## config.mk

```make
export PLATFORM = asap7
export DESIGN_NAME = host_stream_bridge
export DESIGN_NICKNAME = d
export VERILOG_FILES = /design/src/rtl/host_stream_bridge.sv
export SDC_FILE = /design/constraint.sdc
export NUM_CORES = 1
export LEC_CHECK = 0
export CAP_MARGIN = 20
export CORE_AREA = 1 1 19.5 19.7
export CORNER = BC
export DETAILED_ROUTE_END_ITERATION = 7
export DIE_AREA = 0 0 20.5 20.7
export DONT_BUFFER_PORTS = 1
export PLACE_DENSITY = 0.71
export SYNTH_ARGS = -nofsm -noshare
export SYNTH_HDL_FRONTEND = slang
export SYNTH_SLANG_ARGS = --single-unit
```

## constraint.sdc

```tcl
# times in ps, capacitances in fF
create_clock -name clock -period 230 [get_ports clock]
set_input_delay 11.5 -clock clock [delete_from_list [all_inputs] [get_ports clock]]
set_output_delay 11.5 -clock clock [all_outputs]
set_load 3 [all_outputs]
```

## src/rtl/host_stream_bridge.sv

```systemverilog
// Host pipe bridge: unpacks 16-bit pipe-in words into instruction/input beats
// and serializes emulator output beats back into 16-bit pipe-out words.
module host_stream_bridge #(
    parameter int WORD_W     = 16,
    parameter int INSN_WORDS = 3,
    parameter int IO_WORDS   = 4
) (
    input  logic                         clock,
    input  logic                         reset,
    input  logic                         in_valid,
    output logic                         in_ready,
    input  logic [WORD_W-1:0]            in_bits,
    output logic                         insns_valid,
    input  logic                         insns_ready,
    output logic [INSN_WORDS*WORD_W-1:0] insns_bits,
    output logic                         io_i_valid,
    input  logic                         io_i_ready,
    output logic [IO_WORDS*WORD_W-1:0]   io_i_bits,
    input  logic                         io_o_valid,
    output logic                         io_o_ready,
    input  logic [IO_WORDS*WORD_W-1:0]   io_o_bits,
    output logic                         out_valid,
    input  logic                         out_ready,
    output logic [WORD_W-1:0]            out_bits
);

    localparam int IDX_W = $clog2(IO_WORDS);
    localparam int CNT_W = WORD_W - 1;
    localparam logic [IDX_W-1:0] INSN_LAST = IDX_W'(INSN_WORDS - 1);
    localparam logic [IDX_W-1:0] IO_LAST   = IDX_W'(IO_WORDS - 1);

    typedef logic [IO_WORDS-1:0][WORD_W-1:0] beat_t;
    typedef enum logic [1:0] {FWD_HDR, FWD_LOAD, FWD_SEND} fwd_state_t;
    typedef enum logic {RET_IDLE, RET_DRAIN} ret_state_t;

    // Readies stay low during reset and rise on the first edge after release.
    logic                         active_q;
    fwd_state_t                   fwd_state_q, fwd_state_d;
    logic                         fwd_target_q, fwd_target_d;
    logic [CNT_W-1:0]             fwd_count_q, fwd_count_d;
    logic [IDX_W-1:0]             fwd_idx_q, fwd_idx_d;
    beat_t                        stage_q, beat;
    logic [INSN_WORDS*WORD_W-1:0] insns_bits_q;
    beat_t                        io_i_bits_q;
    ret_state_t                   ret_state_q, ret_state_d;
    logic [IDX_W-1:0]             ret_idx_q, ret_idx_d;
    beat_t                        cap_q;

    logic             in_fire, send_ready, send_fire, load_done, io_o_fire, out_fire;
    logic [IDX_W-1:0] last_idx;

    assign in_ready   = active_q && (fwd_state_q != FWD_SEND);
    assign in_fire    = in_valid && in_ready;
    assign last_idx   = fwd_target_q ? IO_LAST : INSN_LAST;
    assign send_ready = fwd_target_q ? io_i_ready : insns_ready;
    assign send_fire  = (fwd_state_q == FWD_SEND) && send_ready;
    assign load_done  = (fwd_state_q == FWD_LOAD) && in_fire && (fwd_idx_q == last_idx);

    assign insns_valid = (fwd_state_q == FWD_SEND) && !fwd_target_q;
    assign io_i_valid  = (fwd_state_q == FWD_SEND) && fwd_target_q;
    assign insns_bits  = insns_bits_q;
    assign io_i_bits   = io_i_bits_q;

    always_comb begin
        // NOTE: every variable gets a default first so no path can infer a latch.
        fwd_state_d  = fwd_state_q;
        fwd_target_d = fwd_target_q;
        fwd_count_d  = fwd_count_q;
        fwd_idx_d    = fwd_idx_q;
        case (fwd_state_q)
            FWD_HDR: if (in_fire) begin
                fwd_target_d = in_bits[WORD_W-1];
                fwd_count_d  = in_bits[CNT_W-1:0];
                fwd_idx_d    = '0;
                if (in_bits[CNT_W-1:0] != '0) fwd_state_d = FWD_LOAD;
            end
            FWD_LOAD: if (in_fire) begin
                if (fwd_idx_q == last_idx) fwd_state_d = FWD_SEND;
                else                       fwd_idx_d   = fwd_idx_q + 1'b1;
            end
            FWD_SEND: if (send_fire) begin
                fwd_idx_d = '0;
                if (fwd_count_q != '0) fwd_count_d = fwd_count_q - 1'b1;
                fwd_state_d = (fwd_count_q > CNT_W'(1)) ? FWD_LOAD : FWD_HDR;
            end
            default: fwd_state_d = FWD_HDR;
        endcase
    end

    // The word arriving in this cycle completes the beat alongside the staged ones.
    always_comb begin
        beat            = stage_q;
        beat[fwd_idx_q] = in_bits;
    end

    always_ff @(posedge clock or negedge reset) begin
        if (!reset) begin
            active_q     <= 1'b0;
            fwd_state_q  <= FWD_HDR;
            fwd_target_q <= 1'b0;
            fwd_count_q  <= '0;
            fwd_idx_q    <= '0;
            insns_bits_q <= '0;
            io_i_bits_q  <= '0;
        end else begin
            // NOTE: non-blocking so every register samples the pre-edge values.
            active_q     <= 1'b1;
            fwd_state_q  <= fwd_state_d;
            fwd_target_q <= fwd_target_d;
            fwd_count_q  <= fwd_count_d;
            fwd_idx_q    <= fwd_idx_d;
            if (load_done) begin
                if (fwd_target_q) io_i_bits_q  <= beat;
                else              insns_bits_q <= beat[INSN_WORDS-1:0];
            end
        end
    end

    // NOTE: pure data storage, always written before it is read, so no reset.
    always_ff @(posedge clock) begin
        if ((fwd_state_q == FWD_LOAD) && in_fire) stage_q[fwd_idx_q] <= in_bits;
        if (io_o_fire) cap_q <= io_o_bits;
    end

    assign io_o_ready = active_q && (ret_state_q == RET_IDLE);
    assign io_o_fire  = io_o_valid && io_o_ready;
    assign out_valid  = (ret_state_q == RET_DRAIN);
    assign out_fire   = out_valid && out_ready;
    assign out_bits   = out_valid ? cap_q[ret_idx_q] : '0;

    always_comb begin
        ret_state_d = ret_state_q;
        ret_idx_d   = ret_idx_q;
        case (ret_state_q)
            RET_IDLE: if (io_o_fire) begin
                ret_state_d = RET_DRAIN;
                ret_idx_d   = '0;
            end
            RET_DRAIN: if (out_fire) begin
                if (ret_idx_q == IO_LAST) ret_state_d = RET_IDLE;
                else                      ret_idx_d   = ret_idx_q + 1'b1;
            end
            default: ret_state_d = RET_IDLE;
        endcase
    end

    always_ff @(posedge clock or negedge reset) begin
        if (!reset) begin
            ret_state_q <= RET_IDLE;
            ret_idx_q   <= '0;
        end else begin
            ret_state_q <= ret_state_d;
            ret_idx_q   <= ret_idx_d;
        end
    end

endmodule

```

==> results.md, run 1 <==
- The peak per-stage delay on the critical path is 42 ps.
- The worst setup path is captured at an output pin.
- The die boundary height is 20.70 µm.
- At the worst endpoint, the arrival time is 219 ps.
- After global routing the overflow that remains totals 0.
- After clock tree synthesis, the clock-pin slew on the worst setup and hold paths is 13 ps.
- The clock reaches the later pin of the worst-skew pair after 74 ps.
- The kind of start point of the critical path is a flop.
- The number of buffers added by the clock tree synthesis step is 28.
- The average instance area after synthesis is 0.1379 µm².
- Traced cell by cell, the critical path runs through BUFx6f, BUFx6f, NAND2x1, OA211x2, OA21x2.
- The transition at the pin with the smallest max-transition slack is 215.2 ps.
- The final wirelength is 4854 µm.
- DFFASRHQNx1_ASAP7_75t_R takes more of the synthesized area than any other cell.
- The area inside the core boundary is 339.1 µm².
- The via count of the first global-routing pass is 11,480.
- The global routing usage summed across all routing layers is 11.76%.
- After detailed routing, the average wire length per cell comes to 2.408 µm.
- The total count of max-transition violations in the final report came to 0.
- The remaining number of nets flagged by the antenna check after routing is 0.
- The hold violation total from the final report is 1.
- No sink is reached through more buffers than the 3 on the longest clock path.
- Across all layers, the routed design uses 14,220 vias.
- The total placed cells including tap cells is 1,450.
- The root buffer cell chosen for the clock tree is BUFx4_ASAP7_75t_R.
- The post-layout worst setup margin is -0.5989 ps.
- The number of design-rule violations left by the first detailed-router iteration is 435.
- The type of the worst setup path is reg2out.
- The sum of internal, switching and leakage power is 9.279 mW.
- Measured against its own limit, the worst slew margin works out to 32.75%.
- The number of inserted diodes is 0.
- The share of the synthesized area in the top cell type is 30.50%.
- After synthesis, flip-flops and latches occupy 49.83% of the total area.
- For this run, the detailed router's first-pass iteration total came to 4.
- For this run, design rule violations remaining after detail routing come to 0.
- Cells fill 65.26% of the core in the end.
- Together, buffers and inverters on the worst path number 2.
- The number of vias per cell after detailed routing is 7.054.
- Entering global routing, the biggest net connects 137 pins.
- Summed over all nets, the half-perimeter wirelength after detailed placement is 2538 µm.
- The worst hold path belongs to the class in2async.
- The cell area that synthesis handed to floorplanning was 169.0 µm².
- The highest ir drop seen on vdd is 11,130 µV.
- In this run the number of H-tree levels came out at 1.
- Hold timing on the final database bottoms out at a slack of -3.606 ps.
- In this run the tool buffered the top-level ports with 0 buffer cells.
- Setup violations remaining at the end of the flow were counted as 1.
- The die area is 424.4 µm².
- Among the stages of the critical path, the cell type that occurs most often is BUFx6f_ASAP7_75t_R.
- The run finished, with violations left.
- The checks that failed: negative hold slack, negative setup slack.
- From synthesis to final layout, the design area changed by 30.94%.
- At the end of routability-driven placement, the weighted congestion stood at 0.5778.
- The number of placement rows is 68.
- The share of synthesized registers carrying an async set or reset is 54.84%.
- The floorplan step set the die width to 20.50 µm.
- Dividing the final minimum period by the clock period gives 100.3%.
- The boundary pin count is 220.
- The count of clock tree sinks is 248.
- Synthesis produced 1,226 cells.
- The M3 usage in global routing is 23.28%.
- The analysis attributes to cell leakage a power of 120.7 nW.
- The first global-routing pass estimated 6322 µm of wire.
- The final critical path time including I/O delays and setup is 230.6 ps.
- The clock arrives with 4.903 ps of skew.
- Synthesis instantiated 33 different standard cells from the library.
- The layer carrying the most global-route usage is M2.
- The CTS tree is built.
- The worst-path maximum fanout is 17.
- Cells with a size suffix above 1 make up 43.14% of the layout.
- By instance count, the leading cell after synthesis is AO21x1_ASAP7_75t_R.
- Setup total negative slack on the finished layout was measured at -0.5989 ps.
- The initial utilization of the core area, before any placement, comes to 49.85%.
- Counting instances in the post-synthesis netlist gives the leading cell types as AO21x1_ASAP7_75t_R, INVx1_ASAP7_75t_R, NOR2x1_ASAP7_75t_R, DFFASRHQNx1_ASAP7_75t_R, DFFHQNx1_ASAP7_75t_R.
- Global routing consumed, on the M4 layer, 3.392% of the routing resources.
- The layout net count is 1,945.
- In this design, the largest share of critical-path delay is due to compound AO/OA/AOI/OAI gates.
- The finished layout holds 2,016 standard cells, fillers aside.
- The M2 layer usage reported by global route is 27.95%.
- Timing analysis after detailed placement gives a worst setup slack of 17.79 ps.
- The flip-flop cell with the highest count after synthesis is DFFASRHQNx1_ASAP7_75t_R.
- The required time at the endpoint of the critical path is 219 ps.
- For this run, the top clock speed supported by timing is 4.337 GHz.
- Dividing total power by cell area gives a power density of 41,930 nW/µm².
- For this run, the number of Yosys warnings is 1.
- The count of max-cap constraint violations is 0.
- The total of flip-flops plus latches after synthesis is 248.
- Setup repair after global routing could not meet its margin everywhere.
- For this design, the slowest cell found on the critical path is DFFASRHQNx1_ASAP7_75t_R.
- By area the synthesized netlist is led by DFFASRHQNx1_ASAP7_75t_R, DFFHQNx1_ASAP7_75t_R, AO21x1_ASAP7_75t_R.
[cell usage in the layout, fill, tap and decap left out, types with 2 or more instances in the layout]
cell / n
AND4x1_ASAP7_75t_R: 5
INVx2_ASAP7_75t_R: 3
AND3x1_ASAP7_75t_R: 23
DFFHQNx1_ASAP7_75t_R: 112
AND2x4_ASAP7_75t_R: 2
NAND3x1_ASAP7_75t_R: 2
BUFx4_ASAP7_75t_R: 11
AND5x1_ASAP7_75t_R: 18
BUFx8_ASAP7_75t_R: 28
AO32x1_ASAP7_75t_R: 2
AO21x1_ASAP7_75t_R: 172
BUFx12_ASAP7_75t_R: 2
INVx1_ASAP7_75t_R: 155
OR5x1_ASAP7_75t_R: 3
XOR2x2_ASAP7_75t_R: 2
NAND2x1_ASAP7_75t_R: 99
BUFx2_ASAP7_75t_R: 510
BUFx6f_ASAP7_75t_R: 20
NOR2x1_ASAP7_75t_R: 147
OR3x1_ASAP7_75t_R: 6
DFFASRHQNx1_ASAP7_75t_R: 136
AND2x2_ASAP7_75t_R: 26
OAI22x1_ASAP7_75t_R: 14
TIEHIx1_ASAP7_75t_R: 137
BUFx4f_ASAP7_75t_R: 7
OR2x2_ASAP7_75t_R: 20
OA211x2_ASAP7_75t_R: 41
AOI22x1_ASAP7_75t_R: 6
OA21x2_ASAP7_75t_R: 98
BUFx3_ASAP7_75t_R: 37
AO221x1_ASAP7_75t_R: 2
OR4x1_ASAP7_75t_R: 3
AOI21x1_ASAP7_75t_R: 24
[where the power goes]
group	internal [mW]	switching (mW)	leakage (nW)
Clock	0.750	0.589	5.83
Sequential	3.01	0.647	33.9
Combinational	2.11	2.17	81.0
[state kept, by name (all words and copies together), names as in the netlist]
| name | cells |
|---|---|
| active_q | 1 |
| cap_q | 64 |
| fwd_count_q | 15 |
| fwd_idx_q | 2 |
| fwd_state_q | 2 |
| fwd_target_q | 1 |
| insns_bits | 48 |
| io_i_bits | 64 |
| out_valid | 1 |
| ret_idx_q | 2 |
| stage_q | 48 |
[worst paths after layout]
check	from	end	slack (ps)	cells after the start
max	ret_idx_q[0]	out_bits[10]	-0.6	5
min	reset	fwd_count_q[9]	-4	5
max reg2reg	active_q	cap_q[32]	4	7
min reg2reg	fwd_count_q[12]	fwd_count_q[12]	40	1
max in group asynchronous	reset	insns_bits[9]	160	5
min in group clock	in_bits[6]	insns_bits[6]	4	5
[layer usage]
layer	wire, µm	share of wire (%)	up-vias
M3	2391	49	1272
M4	646	13	239
M1	-	-	5113
M5	260	5.4	2
M6	1	0.021	2
M2	1548	32	7592
M7	5	0.10	-
[what timing repair did]
item | 4_1_cts | 5_1_grt
endpoints found under the setup margin | 18 | 23
setup buffers | 3 | 3
hold buffers | 303 | 201
hold endpoints to repair | 367 | 64
pin swaps | 1 | 1
cloned | 4 | 0
[logic make-up after synthesis]
family                 synth area share [%]
AO/OA/AOI/OAI                         21.51
AND/OR/NAND/NOR                       19.10
buffers and inverters                 9.343
flip-flops                            49.83
XOR/XNOR                             0.1898
other                               0.02588
[worst min-delay path, cell delays in order]
cell and delay, ps:
BUFx2_ASAP7_75t_R 10, BUFx2_ASAP7_75t_R 11, BUFx2_ASAP7_75t_R 12, BUFx8_ASAP7_75t_R 15
BUFx8_ASAP7_75t_R 38
[metrics by stage]
step / cell area, µm² / hold WS (ps)
final: 221.3 / -3.606
after global placement: 175.7 / 3.706
after floorplan: 175.0 / -5.404
after detailed placement: 175.7 / 2.784
after global routing: 221.3 / 1.245
after CTS: 206.1 / -52.50
[cell type report]
type	instances	area (µm²)
multi-input cells	721	69.27
well taps	136	3.966
fillers	1591	117.8
inverters	157	6.911
clock inverters	1	0.04374
repair buffers	565	43.81
tie cells	137	5.992
flip-flops and latches	248	84.21
clock buffers	51	7.086
No activity file was read; power rests on OpenSTA's default activity.
==> run 2: changes to the inputs <==
--- a/config.mk
+++ b/config.mk
@@ -12,6 +12,7 @@
 export DIE_AREA = 0 0 20.5 20.7
 export DONT_BUFFER_PORTS = 1
 export PLACE_DENSITY = 0.71
+export SETUP_SLACK_MARGIN = 20.0
 export SYNTH_ARGS = -nofsm -noshare
 export SYNTH_HDL_FRONTEND = slang
 export SYNTH_SLANG_ARGS = --single-unit
==> results.md, run 2 (synthesized netlist as in run 1, its figures left out) <==
- The flow ran to the end, but the final reports show violations.
- The final reports fail on negative hold slack, negative setup slack.
- The core utilization of the finished layout is 66.10% (+0.84 points).
- The number of buffers added by the clock tree synthesis step is 29 (+3.6%).
- In the layout the commonest cells are BUFx2_ASAP7_75t_R, AO21x1_ASAP7_75t_R, INVx1_ASAP7_75t_R.
- The clock latency reported for the late side of the worst-skew pair is 75 ps (about the same).
- The total congestion overflow after global routing is 0 (unchanged).
- The total via count in the routed design is 14,502 (+2.0%).
- The total count of max-transition violations in the final report is 0 (unchanged).
- The area inside the core boundary is 339.1 µm² (unchanged).
- The remaining number of nets flagged by the antenna check after routing is 0 (unchanged).
- The final critical path time including I/O delays and setup was 233.8 ps (+3.183 ps).
- The count of unresolved DRC violations after routing is 0 (unchanged).
- Setup repair after global routing could not meet its margin everywhere.
- The overall die width is 20.50 µm (unchanged).
- The sum of internal, switching and leakage power was 9.333 mW (+0.58%).
- The required time at the endpoint of the critical path is 219 ps (about the same).
- The post-layout instance count excluding filler cells was 2,025 (+0.45%).
- The wire length of the first global-routing pass came to 6352 µm (+0.47%).
- The placed wire-length estimate after detailed placement was 2550 µm (+0.48%).
- The die boundary height came to 20.70 µm (unchanged).
- The number of inserted diodes is 0 (unchanged).
- Relative to the synthesized area, the layout overhead comes to 32.62%.
- The critical path capture point type is an output pin.
- The maximum count of clock buffers along a single path came to 3 (unchanged).
- The global routing usage summed across all routing layers came to 11.78% (+0.023 points).
- The setup TNS came to -20.39 ps (-19.79 ps).
- The clock root buffer is BUFx4_ASAP7_75t_R.
- The worst clock skew on the final layout is 5.423 ps (+0.5207 ps).
- STA classifies the critical path startpoint as a flop.
- The proportion of layout cells with a drive suffix above 1 is 43.99% (+0.85 points).
- The initial cell density of the core came to 49.85% (unchanged).
- The iteration count of the initial detailed-routing pass is 4 (unchanged).
- The maximum operating frequency is 4.277 GHz (-1.4%).
- The largest net degree at the start of global routing is 137 (unchanged).
- The transition at the pin with the smallest max-transition slack is 237.2 ps (+21.96 ps).
- The leakage dissipation is 123.9 nW (+2.7%).
- The via count of the first global-routing pass is 11,582 (+0.89%).
- The worst hold path belongs to the class in2async.
- The boundary pin count was 220 (unchanged).
- The count of max-cap constraint violations came to 0 (unchanged).
- The register clock-pin slew on the reported worst setup and hold paths came to 13 ps (about the same).
- The final wirelength is 4961 µm (+2.2%).
- The number of placement rows is 68 (unchanged).
- The average wire length per cell after detail routing is 2.450 µm (+1.8%).
- The die area came to 424.4 µm² (unchanged).
- The highest ir drop seen on vdd was 11,730 µV (+5.4%).
- The worst setup slack before clock tree synthesis is 16.68 ps (-1.115 ps).
- The number of design-rule violations left by the first detailed-router iteration was 337 (-23%).
- The total placed cells including tap cells is 1,445 (-0.34%).
- The number of fill cells in the layout was 1,538 (-3.3%).
- The portion of the clock cycle consumed by the worst path in the final layout is 101.6% (+1.4 points).
- The layout net count came to 1,954 (+0.46%).
- The power density relative to cell area came to 41,640 nW/µm² (-0.70%).
- The weighted congestion at the end of routability-driven global placement is 0.5863 (+1.5%).
- The worst hold margin is -2.389 ps (+1.217 ps).
- The worst-path maximum fanout is 34 (+17).
- The relative slew slack is 25.89% (-6.9 points).
- The post-layout worst setup margin came to -3.782 ps (-3.183 ps).
- The hold violation total from the final report came to 4 (+3).
- The count of clock tree sinks came to 248 (unchanged).
- Leaving out fill and tap cells, the most frequent cell in the layout is BUFx2_ASAP7_75t_R.
- The critical path arrival was 222 ps (+3 ps).
- The depth of the most critical reg-to-reg path is 7 (unchanged).
- The number of H-tree branching levels is 1 (unchanged).
- TritonCTS built the clock tree.
- The number of vias per cell after detailed routing is 7.161 (+1.5%).
- The critical path is of the reg2out type.
- The port buffer count is 0 (unchanged).
- The total of endpoints with negative setup slack in the final report is 10 (+9).
==> run 2: cell types whose count changed in the layout (fill, tap and decap cells not counted), moves of 3 or more <==
cell,change
BUFx12f_ASAP7_75t_R,+3
INVx3_ASAP7_75t_R,+4
BUFx4_ASAP7_75t_R,-4
BUFx8_ASAP7_75t_R,+3
AND3x1_ASAP7_75t_R,-4
==> run 2: power by group <==
part	leakage, nW	switching (mW)	total (mW)	internal [mW]
clock network	6.41	0.612	1.41	0.802
logic	83.6	2.18	4.26	2.08
registers	33.9	0.650	3.66	3.01
==> run 2: final timing paths <==
kind / from / endpoint / slack (ps)
setup / recovery: ret_idx_q[0] / out_bits[3] / -4
hold / removal: reset / fwd_count_q[12] / -2
setup reg to reg: fwd_state_q[0] / insns_bits[42] / 21
hold reg to reg: fwd_count_q[12] / fwd_count_q[12] / 39
max in group asynchronous: reset / io_i_bits[7] / 153
min in group clock: in_bits[10] / fwd_state_q[0] / 3
==> run 2: what timing repair did <==
| item | in CTS | in global routing |
|---|---|---|
| hold buffers | 304 | 200 |
| hold endpoints to repair | 367 | 65 |
| endpoints found under the setup margin | 82 | 47 |
| cloned | 5 | 3 |
| setup buffers | 4 | 11 |
| pin swaps | 8 | 9 |
==> run 2: routing by layer <==
layer | share of wire, % | wire [µm] | vias up | track usage, %
M7 | 0.060 | 3 | - | 0
M6 | 0 | 0 | 2 | 0
M5 | 6.5 | 322 | 2 | 3.437
M4 | 13 | 637 | 307 | 3.113
M3 | 49 | 2431 | 1333 | 23.19
M2 | 32 | 1566 | 7728 | 28.11
M1 | - | - | 5130 | -
==> run 2: cell type report <==
| type | count | area (µm²) | area share (%) |
|---|---|---|---|
| tie | 137 | 5.992 | 2.674 |
| tap | 136 | 3.966 | 1.769 |
| clock inverter | 5 | 0.5832 | 0.2602 |
| timing repair buffer | 573 | 45.24 | 20.18 |
| clock buffer | 48 | 7.275 | 3.246 |
| sequential | 248 | 84.21 | 37.57 |
| inverter | 157 | 6.940 | 3.096 |
| multi-input combinational | 721 | 69.93 | 31.20 |
==> run 2: metrics by stage <==
| stage | area [µm²] | hold WS [ps] |
|---|---|---|
| 4_1_cts | 207.3 | -52.01 |
| 3_3_place_gp | 175.1 | 4.239 |
| 2_1_floorplan | 175.0 | -5.404 |
| 3_5_place_dp | 175.1 | 4.020 |
| 6_report | 224.1 | -2.389 |
| 5_1_grt | 224.1 | 0.5867 |
==> run 2: worst max-delay path, cell delays in order, from the launching register on <==
cell,delay [ps]
DFFASRHQNx1_ASAP7_75t_R,42
BUFx6f_ASAP7_75t_R,19
BUFx12f_ASAP7_75t_R,16
OA211x2_ASAP7_75t_R,31
OA21x2_ASAP7_75t_R,22
==> run 3: changes to the inputs <==
--- a/config.mk
+++ b/config.mk
@@ -12,6 +12,7 @@
 export DIE_AREA = 0 0 20.5 20.7
 export DONT_BUFFER_PORTS = 1
 export PLACE_DENSITY = 0.71
+export RECOVER_POWER = 50
 export SETUP_SLACK_MARGIN = 20.0
 export SYNTH_ARGS = -nofsm -noshare
 export SYNTH_HDL_FRONTEND = slang
==> results.md, run 3 (synthesized netlist as in run 1, its figures left out) <==
- The share of total power in combinational logic was 45.6% (about the same).
- The area inside the core boundary is 339.1 µm² (unchanged).
- Leaving out fill and tap cells, the most frequent cell in the layout is BUFx2_ASAP7_75t_R.
- The count of unresolved DRC violations after routing is 0 (unchanged).
- The setup TNS was -1.911 ps (+18.48 ps).
- The power density relative to cell area was 41,690 nW/µm² (+0.13%).
- The worst hold path was traced through 7 stages.
- The required time at the endpoint of the critical path was 219 ps (about the same).
- The worst-path maximum fanout is 17 (-50%).
- The via count of the first global-routing pass came to 11,582 (unchanged).
- The number of H-tree branching levels came to 1 (unchanged).
- The die boundary height came to 20.70 µm (unchanged).
- The transition at the pin with the smallest max-transition slack is 506.4 ps (+269.2 ps).
- The proportion of layout cells with a drive suffix above 1 was 43.94% (-0.053 points).
- The wire length of the first global-routing pass is 6352 µm (unchanged).
- The post-layout worst setup margin is -1.911 ps (+1.872 ps).
- The leakage dissipation came to 123.6 nW (-0.25%).
- The highest ir drop seen on vdd is 11,750 µV (+0.21%).
- The net switching fraction of the power is 36.88% (about the same).
- The remaining number of nets flagged by the antenna check after routing is 0 (unchanged).
- The relative slew slack came to -58.24% (-84 points).
- The critical path is of the reg2out type.
- The placed wire-length estimate after detailed placement was 2550 µm (unchanged).
- The total placed cells including tap cells is 1,445 (unchanged).
- The post-layout instance count excluding filler cells is 2,025 (unchanged).
- The initial cell density of the core is 49.85% (unchanged).
- The total congestion overflow after global routing is 0 (unchanged).
- The number of design-rule violations left by the first detailed-router iteration is 360 (+6.8%).
- The number of vias per cell after detailed routing was 7.126 (-0.50%).
- The critical path arrival is 220 ps (-2 ps).
- The register clock-pin slew on the reported worst setup and hold paths is 13 ps (about the same).
- The worst clock skew on the final layout is 5.655 ps (+0.2320 ps).
- The tightest min-delay check is of the in2reg type.
- The total count of max-transition violations in the final report is 137 (+137).
- The area growth from synthesis to layout is 32.46%.
- The peak per-stage delay on the critical path is 42 ps (about the same).
- The clock latency reported for the late side of the worst-skew pair is 74 ps (about the same).
- The layout net count is 1,954 (unchanged).
- The worst setup slack before clock tree synthesis was 16.68 ps (unchanged).
- The die area is 424.4 µm² (unchanged).
- Setup repair after global routing could not meet its margin everywhere.
- The portion of the clock cycle consumed by the worst path in the final layout was 100.8% (-0.81 points).
- The signal on the critical path passes through BUFx6f, BUFx12f, NAND2x1, OA211x2, OA21x2.
- Broken down by cell family, the worst path's largest delay share belongs to compound AO/OA/AOI/OAI gates.
- The total via count in the routed design is 14,430 (-0.50%).
- The largest net degree at the start of global routing is 137 (unchanged).
- The final critical path time including I/O delays and setup was 231.9 ps (-1.872 ps).
- The overall die width is 20.50 µm (unchanged).
- The cell-internal power was 5.892 mW (about the same).
- The global routing usage summed across all routing layers is 11.78% (unchanged).
- The total of endpoints with negative setup slack in the final report is 1 (-9).
- The power share of the clock group is 15.2% (about the same).
- The count of clock tree sinks is 248 (unchanged).
- The maximum operating frequency is 4.312 GHz (+0.81%).
- The number of inserted diodes is 0 (unchanged).
- The number of buffer and inverter stages on the critical path is 2 (unchanged).
- The hold violation total from the final report is 0 (-4).
- The number of buffers added by the clock tree synthesis step came to 29 (unchanged).
- In the layout the commonest cells are BUFx2_ASAP7_75t_R, AO21x1_ASAP7_75t_R, INVx1_ASAP7_75t_R.
- The worst hold margin is 2.844 ps (+5.233 ps).
- The run finished, with violations left.
- The weighted congestion at the end of routability-driven global placement is 0.5863 (unchanged).
- The average wire length per cell after detail routing is 2.451 µm (about the same).
- The maximum count of clock buffers along a single path is 3 (unchanged).
- The critical path depth in cells was 5 (+1).
- The power spent charging and discharging nets is 3.442 mW (about the same).
- The depth of the most critical reg-to-reg path is 6 (-1).
- The port buffer count was 0 (unchanged).
- The tree is rooted in a BUFx4_ASAP7_75t_R.
- TritonCTS built the clock tree.
- STA classifies the critical path endpoint as an output pin.
- The boundary pin count is 220 (unchanged).
- The final wirelength came to 4963 µm (about the same).
- STA classifies the critical path startpoint as a flop.
- The power share of the sequential group was 39.3% (about the same).
- The count of max-cap constraint violations was 1 (+1).
- The slowest stage of the critical path belongs to the cell DFFASRHQNx1_ASAP7_75t_R.
- The iteration count of the initial detailed-routing pass is 4 (unchanged).
- The number of placement rows came to 68 (unchanged).
- The checks that failed: max-capacitance violations, max-slew violations, negative setup slack.
## run 3: changes by cell type in the layout (fill, tap and decap cells not counted)
cell,before,now
BUFx2_ASAP7_75t_R,509,511
BUFx8_ASAP7_75t_R,31,29
AND4x1_ASAP7_75t_R,3,4
AND4x2_ASAP7_75t_R,2,1
BUFx4_ASAP7_75t_R,7,8
BUFx6f_ASAP7_75t_R,19,18
## run 3: cell type report
cell class	count	area (µm²)
Tie cell	137	5.992
Timing Repair Buffer	573	44.99
Inverter	157	6.940
Tap cell	136	3.966
Multi-Input combinational cell	721	69.91
Fill cell	1538	115.2
Sequential cell	248	84.21
Clock inverter	5	0.5832
Clock buffer	48	7.275
## run 3: metal layers
layer	up-vias	wire, µm	GRT usage, %
M1	5130	-	-
M2	7666	1550	28.11
M3	1308	2442	23.19
M4	322	637	3.113
M5	2	328	3.437
M6	2	0	0
M7	-	3	0
## run 3: timing repair
action                                 CTS  global route
cloned                                   5             3
endpoints found under the hold margin  367            65
hold buffers                           304           200
pin swaps                                8             9
setup buffers                            4            11
setup endpoints to repair               82            47
## run 3: per-stage QoR
stage / instance area, µm² / utilization, % / total power [mW]
final: 223.9 / 66.03 / 9.334
after detailed placement: 175.1 / 51.65 / 7.160
after floorplan: 175.0 / - / 6.804
after global placement: 175.1 / 51.65 / 7.126
after global routing: 223.9 / 66.03 / 9.544
after CTS: 207.3 / 61.13 / 9.017
## run 3: tightest hold or removal path, delay by kind of cell
family	cells	cell delay, ps
AO/OA/AOI/OAI	1	7
buffers and inverters	3	36
AND/OR/NAND/NOR	3	33
## run 3: power by group through the flow
stage | Combinational [mW] | Clock (mW) | Sequential (mW)
after floorplan | 3.20 | 0 | 3.61
after global placement | 3.46 | 0 | 3.66
after detailed placement | 3.50 | 0 | 3.66
after CTS | 3.99 | 1.41 | 3.63
after global routing | 4.38 | 1.46 | 3.70
final | 4.25 | 1.41 | 3.67
## run 3: path summary, 6_finish.rpt
kind / start / end / slack (ps)
max: ret_idx_q[0] / out_bits[11] / -2
min: in_bits[10] / fwd_state_q[0] / 3
max reg2reg: fwd_state_q[1] / io_i_bits[20] / 21
min reg2reg: fwd_count_q[12] / fwd_count_q[12] / 39
max in group asynchronous: reset / insns_bits[45] / 31
min in group asynchronous: reset / fwd_count_q[12] / 75
